[src/rtl/arbitro_rr_2a1.sv]
// arbitro_rr_2a1: two-lane round-robin scheduler in front of the 2:1 mux.
// Each lane has its own small FIFO. At most one word is popped per cycle and
// presented, registered, on a shared output together with its lane tag.
//
// Ports:
//   clk, reset                 clock; asynchronous active-low reset
//   data_in_x, valid_in_x      lane x write port (x = 0, 1)
//   pause_in                   downstream not ready; no pops while high
//   data_out, valid_out        granted word (registered) and its valid flag
//   lane_out                   source lane of data_out
//   almost_full_x              lane x occupancy >= AF_THRESH
//   overflow_x                 sticky: a lane x write was dropped

// Per-lane FIFO with occupancy status and sticky overflow flag.
module arbitro_rr_2a1_fifo #(
    parameter int DATA_W     = 8,
    parameter int FIFO_DEPTH = 4,
    parameter int AF_THRESH  = 3
) (
    input  logic              clk,
    input  logic              reset,
    input  logic [DATA_W-1:0] data_in,
    input  logic              valid_in,
    input  logic              pop,
    output logic [DATA_W-1:0] head,
    output logic              nonempty,
    output logic              almost_full,
    output logic              overflow
);
    localparam int AW = $clog2(FIFO_DEPTH);
    localparam int CW = AW + 1;
    localparam logic [CW-1:0] FULL = CW'(FIFO_DEPTH);
    localparam logic [CW-1:0] AF   = CW'(AF_THRESH);

    logic [FIFO_DEPTH-1:0][DATA_W-1:0] mem;
    logic [AW-1:0] wr_ptr, rd_ptr;
    logic [CW-1:0] count;
    logic          push;

    // A full FIFO still accepts a write when it is popped on the same edge.
    assign push        = valid_in && ((count != FULL) || pop);
    assign head        = mem[rd_ptr];
    assign nonempty    = (count != '0);
    assign almost_full = (count >= AF);

    always_ff @(posedge clk or negedge reset) begin
        if (!reset) begin
            mem      <= '0;
            wr_ptr   <= '0;
            rd_ptr   <= '0;
            count    <= '0;
            overflow <= 1'b0;
        end else begin
            if (push) begin
                mem[wr_ptr] <= data_in;
                wr_ptr      <= wr_ptr + 1'b1;
            end
            if (pop)
                rd_ptr <= rd_ptr + 1'b1;
            case ({push, pop})
                2'b10:   count <= count + 1'b1;
                2'b01:   count <= count - 1'b1;
                default: count <= count;
            endcase
            if (valid_in && !push)
                overflow <= 1'b1;
        end
    end
endmodule

module arbitro_rr_2a1 #(
    parameter int DATA_W     = 8,
    parameter int FIFO_DEPTH = 4,
    parameter int AF_THRESH  = 3
) (
    input  logic              clk,
    input  logic              reset,
    input  logic [DATA_W-1:0] data_in_0,
    input  logic              valid_in_0,
    input  logic [DATA_W-1:0] data_in_1,
    input  logic              valid_in_1,
    input  logic              pause_in,
    output logic [DATA_W-1:0] data_out,
    output logic              valid_out,
    output logic              lane_out,
    output logic              almost_full_0,
    output logic              almost_full_1,
    output logic              overflow_0,
    output logic              overflow_1
);
    localparam int NUM_LANES = 2;

    typedef enum logic [1:0] {IDLE, SEND0, SEND1} state_t;

    state_t state, state_nxt;

    logic [NUM_LANES-1:0][DATA_W-1:0] din, head;
    logic [NUM_LANES-1:0]             vin, req, pop, af, ovf;
    logic                             ptr, gnt, any;

    assign din = {data_in_1, data_in_0};
    assign vin = {valid_in_1, valid_in_0};

    for (genvar i = 0; i < NUM_LANES; i++) begin : g_lane
        arbitro_rr_2a1_fifo #(
            .DATA_W    (DATA_W),
            .FIFO_DEPTH(FIFO_DEPTH),
            .AF_THRESH (AF_THRESH)
        ) u_fifo (
            .clk        (clk),
            .reset      (reset),
            .data_in    (din[i]),
            .valid_in   (vin[i]),
            .pop        (pop[i]),
            .head       (head[i]),
            .nonempty   (req[i]),
            .almost_full(af[i]),
            .overflow   (ovf[i])
        );
    end

    assign almost_full_0 = af[0];
    assign almost_full_1 = af[1];
    assign overflow_0    = ovf[0];
    assign overflow_1    = ovf[1];

    // The state names the lane whose word is currently on data_out.
    assign valid_out = (state != IDLE);

    always_ff @(posedge clk or negedge reset) begin
        if (!reset) state <= IDLE;
        else        state <= state_nxt;
    end

    // Grant decision: ptr breaks ties only when both lanes request.
    always_comb begin
        state_nxt = IDLE;
        pop       = '0;
        gnt       = 1'b0;
        any       = 1'b0;
        if (!pause_in && (req != '0)) begin
            any       = 1'b1;
            gnt       = (&req) ? ptr : req[1];
            pop[gnt]  = 1'b1;
            state_nxt = gnt ? SEND1 : SEND0;
        end
    end

    always_ff @(posedge clk or negedge reset) begin
        if (!reset) begin
            data_out <= '0;
            lane_out <= 1'b0;
            ptr      <= 1'b0;
        end else if (any) begin
            data_out <= head[gnt];
            lane_out <= gnt;
            ptr      <= ~gnt;
        end
    end
endmodule

[config.mk]
export PLATFORM = ihp-sg13g2
export DESIGN_NAME = arbitro_rr_2a1
export DESIGN_NICKNAME = d
export VERILOG_FILES = /design/src/rtl/arbitro_rr_2a1.sv
export SDC_FILE = /design/constraint.sdc
export NUM_CORES = 1
export LEC_CHECK = 0
export BUFFER_PORTS_ARGS = -buffer_cell sg13g2_buf_4
export CORE_MARGIN = 24
export CORE_UTILIZATION = 39
export CTS_BUF_LIST = sg13g2_buf_8
export DETAILED_ROUTE_END_ITERATION = 10
export PLACE_DENSITY = 0.67
export SKIP_LAST_GASP = 1
export SLEW_MARGIN = 10
export SYNTH_ARGS = -nofsm -noshare
export SYNTH_HDL_FRONTEND = slang
export SYNTH_SLANG_ARGS = --single-unit
[constraint.sdc]
create_clock -name clk -period 2.74 [get_ports clk]
set_input_delay 0.411 -clock clk [delete_from_list [all_inputs] [get_ports clk]]
set_output_delay 0.411 -clock clk [all_outputs]
set_load 0.1 [all_outputs]
==> metrics.cfg, run 1 <==
[power_and_ir_drop]
total_power_mw=5.64
p_sw_mw=1.54
seqPwrFrac_pct=54.0
netSwitchingFraction_pct=27.3
leakagePower_nw=710
intPower_mw=4.10
power_density_nw_per_um2=646
p_comb_share_pct=32.2
clock_power_share_pct=13.8
vdd_drop_max_uv=9020

[synth]
syn_area_per_cell_um2=24.7
synth_compound_area_share_pct=4.72
syn_inst=314
yosysWarnings=1
synth_fp_nets=335
synthesis.area_um2=7760
synth_comb_area_leader=multiplexers
synthMuxAreaShare_pct=22.8
synth.largest_area_cell=dfrbpq_1
synth_cell_types=31
synth.area.top_cells=dfrbpq_1 (58%), mux2_1 (15%), mux4_1 (7.9%)
yosys.area.top_type_share_pct=58.1
seq_area_frac_synth_pct=58.1
ys_seq_elements=92
synth-xor-area-share_pct=1.50
synthSimpleGateAreaFrac_pct=9.94

[grt]
grt_pass1_vias=2918
grt_first_pass_wirelength_um=19700
grt_max_degree=17
globalRouteOverflowTotal=0
track_usage_pct=4.87
antenna_found_initial=0

[route]
first_pass_iters=6
routedWlPerCell_um=32.1
vias_per_cell=6.81
drc=0
finalWirelength_um=12400
vias=2630
ant_nets=0
drtIter0Drc=142

[clocking]
cts_max_path_buffers=2
cts_htree_levels=4
clockRootBuffer=buf_8
cts.sinks=92
ctsResizeCount=0
cts_tree=done
clkLatencyLatePin_ns=0.23
post-cts-setup-buffers=0
cts_hold_buf=0
clkTransAtPathRegs_ns=0.03
cts-buffers-inserted=17

[cells_and_area]
fin_nets=405
multi_input_area_um2=3020
fillers=1065
syn2layout_area_growth_pct=12.6
final_util_pct=45.6
regArea_um2=4510
antenna_cells=0
drive_gt1_share_pct=16.8

[worst_hold_path]
worstHoldPathType=register to register

[worst_setup_path]
path_class=input pin to register
end_kind=register
worstSetupStartpointType=input pin
worstPathMaxFanout=8
required_ns=2.84
critPathArrivalTime_ns=1.81

[run_status]
status=finished with violations
violations=max-fanout violations

[floorplanning]
rows=36
ios=35
design.core.area_um2=19100
start_util_pct=40.5
dieArea_um2=35700
n_tap_cell=0
die_width_um=189
die_h_um=189

[timing]
rsz0062_at_grt=no
hold_viol=0
fanout_violations=1
period_minus_slack_ns=1.70
fmax_mhz=587
post-route-period-util_pct=62.1
tns_ns=0
setup_viol=0
slew_headroom_pct=76.3
slew_viol_final=0
skew_ns=0.00479
tightest_slew_ns=0.593

[place]
place_hpwl_um=9270
portBuffers=34
gp_congestion=0.490

[job]
drv_cap=0

[layout by cell type, fill, tap and decap left out]
cell	n
a21o_1	3
a21oi_1	8
a221oi_1	6
a22oi_1	8
and4_1	1
buf_1	30
buf_4	34
buf_8	17
dfrbpq_1	92
inv_1	17
mux2_1	64
mux4_1	16
nand2_1	23
nand2b_1	3
nand3_1	4
nand3b_1	2
nand4_1	1
nor2_1	12
nor2b_1	1
nor3_1	6
nor3_2	5
nor4_1	2
nor4_2	7
o21ai_1	9
or2_1	2
or2_2	1
or3_1	2
or3_2	1
or4_1	1
xnor2_1	5
xor2_1	3
[through the flow]
step	cells	area [µm²]	hold slack (ns)	worst slack [ns]
2_1_floorplan	314	7760	0.296	1.19
3_3_place_gp	365	8310	0.271	0.844
3_5_place_dp	365	8310	0.280	0.813
4_1_cts	386	8740	0.289	1.04
5_1_grt	386	8740	0.309	0.936
6_report	386	8740	0.283	1.04
[power groups by stage]
stage | clock (mW) | combinational, mW | sequential (mW)
final | 0.780 | 1.82 | 3.05
after global routing | 0.843 | 1.96 | 3.11
after CTS | 0.793 | 1.84 | 3.06
after detailed placement | 0 | 1.82 | 3.07
after global placement | 0 | 1.81 | 3.06
after floorplan | 0 | 1.26 | 3.18
[final cells by class]
class                           count  area share [%]
Clock buffer                       17            4.59
Timing Repair Buffer               64            8.14
Inverter                           13           0.810
Sequential cell                    92            51.6
Clock inverter                      4           0.249
Multi-Input combinational cell    196            34.6
[routing by layer]
layer	share of wire [%]	routed length [µm]	GRT usage [%]
Metal2	50	6260	11.1
Metal3	48	6010	8.62
Metal4	1.1	137	0
Metal5	0	0	0
[final timing paths]
check	startpoint	to	slack (ns)	depth (start not counted)
worst max-delay path	pause_in	g_lane[0].u_fifo.mem[6]	1.04	6
worst min-delay path	g_lane[1].u_fifo.overflow	g_lane[1].u_fifo.overflow	0.28	1
worst max register to register	g_lane[1].u_fifo.count[0]	g_lane[0].u_fifo.mem[6]	1.14	4
worst min register to register	g_lane[1].u_fifo.overflow	g_lane[1].u_fifo.overflow	0.28	1
max in group asynchronous	reset	g_lane[1].u_fifo.mem[2]	1.61	4
min in group asynchronous	reset	g_lane[1].u_fifo.rd_ptr[0]	0.39	1
[flip-flops by register name, indices dropped and copies added (netlist names)]
signal                  cells
g_lane.u_fifo.mem          64
data_out                    8
g_lane.u_fifo.count         6
g_lane.u_fifo.rd_ptr        4
g_lane.u_fifo.wr_ptr        4
g_lane.u_fifo.overflow      2
state                       2
lane_out                    1
ptr                         1
[critical path: stages]
cell	delay, ns
buf_4	0.06
buf_1	0.13
nor4_2	0.28
nor4_2	0.19
nor4_2	0.46
mux2_1	0.27
[cells by family after synthesis]
group           after synthesis
flops                        92
buf+inv                      26
xor+xnor                      8
compound gates               34
mux                          80
simple gates                 74
[synthesized netlist by cell type (all sizes together)]
library cell and n:
mux2 64, dfrbpq 92, a22oi 8, nand2b 3, nor2b 1, or4 1
nand4 1, or2 3, and4 1, nor2 12, nor4 9, mux4 16
xnor2 5, nand3 4, o21ai 9, a21oi 8, inv 13, buf 13
nand2 23, nor3 11, a21o 3, a221oi 6, nand3b 2, xor2 3
or3 3
No activity file was read; power rests on OpenSTA's default activity.
==> run 2, diff against run 1 <==
--- a/config.mk
+++ b/config.mk
@@ -10,7 +10,7 @@
 export CORE_UTILIZATION = 39
 export CTS_BUF_LIST = sg13g2_buf_8
 export DETAILED_ROUTE_END_ITERATION = 10
-export PLACE_DENSITY = 0.67
+export PLACE_DENSITY = 0.7
 export SKIP_LAST_GASP = 1
 export SLEW_MARGIN = 10
 export SYNTH_ARGS = -nofsm -noshare
==> constraint.sdc (replaced) <==
create_clock -name clk -period 1.5 [get_ports clk]
set_input_delay 0.225 -clock clk [delete_from_list [all_inputs] [get_ports clk]]
set_output_delay 0.225 -clock clk [all_outputs]
set_load 0.1 [all_outputs]
==> run 2 against run 1 <==
Against the previous run: the flow still finishes with violations (max-fanout violations); register-to-register slack worse by 1.1 ns; final cell count up 3.9%; routed wire length up 2.2%; core utilization up 0.94 points; power up 85%; via count up 2.5%; clock-buffer cell count unchanged; clock skew down 0.00056 ns; flip-flop and latch count unchanged; setup slack worse by 0.97 ns; design area up 2.1%; clock power up 83%; largest power group unchanged; highest routed layer unchanged.
==> metrics.cfg, run 2 (same netlist as run 1, synthesis figures left out) <==
[route]
routed-wl-metal3_um=5930  ; -1.2%
finalWirelength_um=12700  ; +2.2%
ant_nets=0  ; unchanged
vias=2696  ; +2.5%
first_pass_iters=4  ; -2
vias_per_cell=6.72  ; -1.3%
drc=0  ; unchanged
routedWlPerCell_um=31.6  ; -1.6%
metal4_length_um=85  ; -38%
drtIter0Drc=132  ; -7.0%
wl_metal2_um=6660  ; +6.4%

[power_and_ir_drop]
leakagePower_nw=704  ; -0.88%
vdd_drop_max_uv=19500  ; +120%
power_density_nw_per_um2=1170  ; +81%

[clocking]
post-cts-setup-buffers=0  ; unchanged
cts.sinks=92  ; unchanged
cts_max_path_buffers=2  ; unchanged
cts_hold_buf=0  ; unchanged
clkTransAtPathRegs_ns=0.03  ; about the same
clockRootBuffer=buf_8
ctsResizeCount=0  ; unchanged
cts_htree_levels=4  ; unchanged
cts_tree=done
cts-buffers-inserted=17  ; unchanged
clkLatencyLatePin_ns=0.23  ; about the same

[timing]
tightest_slew_ns=0.576  ; -0.0175 ns
setup_slack_ns=0.0690  ; -0.968 ns
tns_ns=0  ; unchanged
post-route-period-util_pct=95.4
slew_headroom_pct=77.0  ; +0.70 points
fmax_mhz=699
slew_viol_final=0  ; unchanged
fin_hold_ws_ns=0.199  ; -0.0836 ns
period_minus_slack_ns=1.43
skew_ns=0.00422  ; -0.000565 ns
setup_viol=0  ; unchanged
hold_viol=0  ; unchanged
fanout_violations=1  ; unchanged

[worst_setup_path]
crit_path_max_incr_delay_ns=0.44  ; -0.02 ns
end_kind=register
required_ns=1.61  ; -1.23 ns
path_class=register to register
path_cells=nor4_2 -> nor4_2 -> nor4_2 -> mux2_1
critPathArrivalTime_ns=1.54  ; -0.27 ns
cp_slowest_cell=nor4_2
worstPathMaxFanout=8  ; unchanged
crit_top_cell=nor4_2
path_buf_inv=0  ; -2
cp_top_family=simple AND/OR/NAND/NOR gates
worstSetupStartpointType=register

[run_status]
status=finished with violations
violations=max-fanout violations

[job]
drv_cap=0  ; unchanged

[place]
gp_congestion=0.484  ; -1.1%
pre_cts_ws_ns=0.00146  ; -0.812 ns
dpl-instance-area_um2=8420  ; +1.3%
portBuffers=34  ; unchanged
place_hpwl_um=9450  ; +1.9%
numPlacedInstances=377  ; +3.3%

[grt]
grt_max_degree=17  ; unchanged
grt_first_pass_wirelength_um=20000  ; +1.5%
grt_pass1_vias=2980  ; +2.1%
antenna_found_initial=0  ; unchanged
globalRouteOverflowTotal=0  ; unchanged
track_usage_pct=4.92  ; +0.052 points

[cells_and_area]
antenna_cells=0  ; unchanged
final_common_cell=dfrbpq_1
fin_area_um2=8920  ; +2.1%
drive_gt1_share_pct=18.0  ; +1.1 points
stdcell_count=401  ; +3.9%
reg_top3=g_lane.u_fifo.mem (64), data_out (8), g_lane.u_fifo.count (6)
largest_reg_flops=64  ; unchanged
fin_nets=420  ; +3.7%
final_cell_mix=dfrbpq_1 (92), mux2_1 (64), buf_1 (38), buf_4 (34), nand2_1 (23)
syn2layout_area_growth_pct=14.9
top_register=g_lane.u_fifo.mem

[floorplanning]
ios=35  ; unchanged
design.core.area_um2=19100  ; unchanged
n_tap_cell=0  ; unchanged
start_util_pct=40.5  ; unchanged
die_width_um=189  ; unchanged
die_h_um=189  ; unchanged
dieArea_um2=35700  ; unchanged
rows=36  ; unchanged

[worst_hold_path]
worstHoldPathType=input pin to async pin

-- run 2: cell count changes in the layout (fill, tap and decap cells not counted), sizes merged --
cell / change
buf: +15
-- run 2: metrics by stage --
stage	power (mW)	utilization, %
after floorplan	8.12	-
after global placement	8.92	44.0
after detailed placement	9.00	44.0
after CTS	10.4	46.2
after global routing	10.9	46.6
final	10.4	46.6
-- run 2: path summary, 6_finish.rpt --
path                                                start                         to  slack, ns  depth (start not counted)
worst max-delay path            g_lane[1].u_fifo.count[2]   g_lane[0].u_fifo.mem[20]       0.07                          4
worst min-delay path                                reset  g_lane[1].u_fifo.overflow       0.20                          1
worst max register to register  g_lane[1].u_fifo.count[2]   g_lane[0].u_fifo.mem[20]       0.07                          4
worst min register to register  g_lane[0].u_fifo.overflow  g_lane[0].u_fifo.overflow       0.28                          1
max in group asynchronous                           reset    g_lane[0].u_fifo.mem[7]       0.76                          3
min in group clk                             data_in_1[7]   g_lane[1].u_fifo.mem[23]       0.20                          2
-- run 2: cell type report --
cell class              count  area (µm²)
fillers                  1057       10200
flip-flops and latches     92        4510
multi-input cells         196        3020
repair buffers             79         891
clock buffers              17         401
inverters                  13        70.8
clock inverters             4        21.8
-- run 2: where the power goes --
group	switching (mW)	internal, mW
Clock	0.594	0.833
Combinational	1.67	1.73
Sequential	0.571	5.02
Total	2.83	7.58
-- run 2: per-layer routing --
layer	vias up	GRT usage, %	share of wire, %
Metal2	1246	11.5	53
Metal5	-	0	0
Metal1	1419	-	-
Metal4	0	0	0.67
Metal3	31	8.46	47
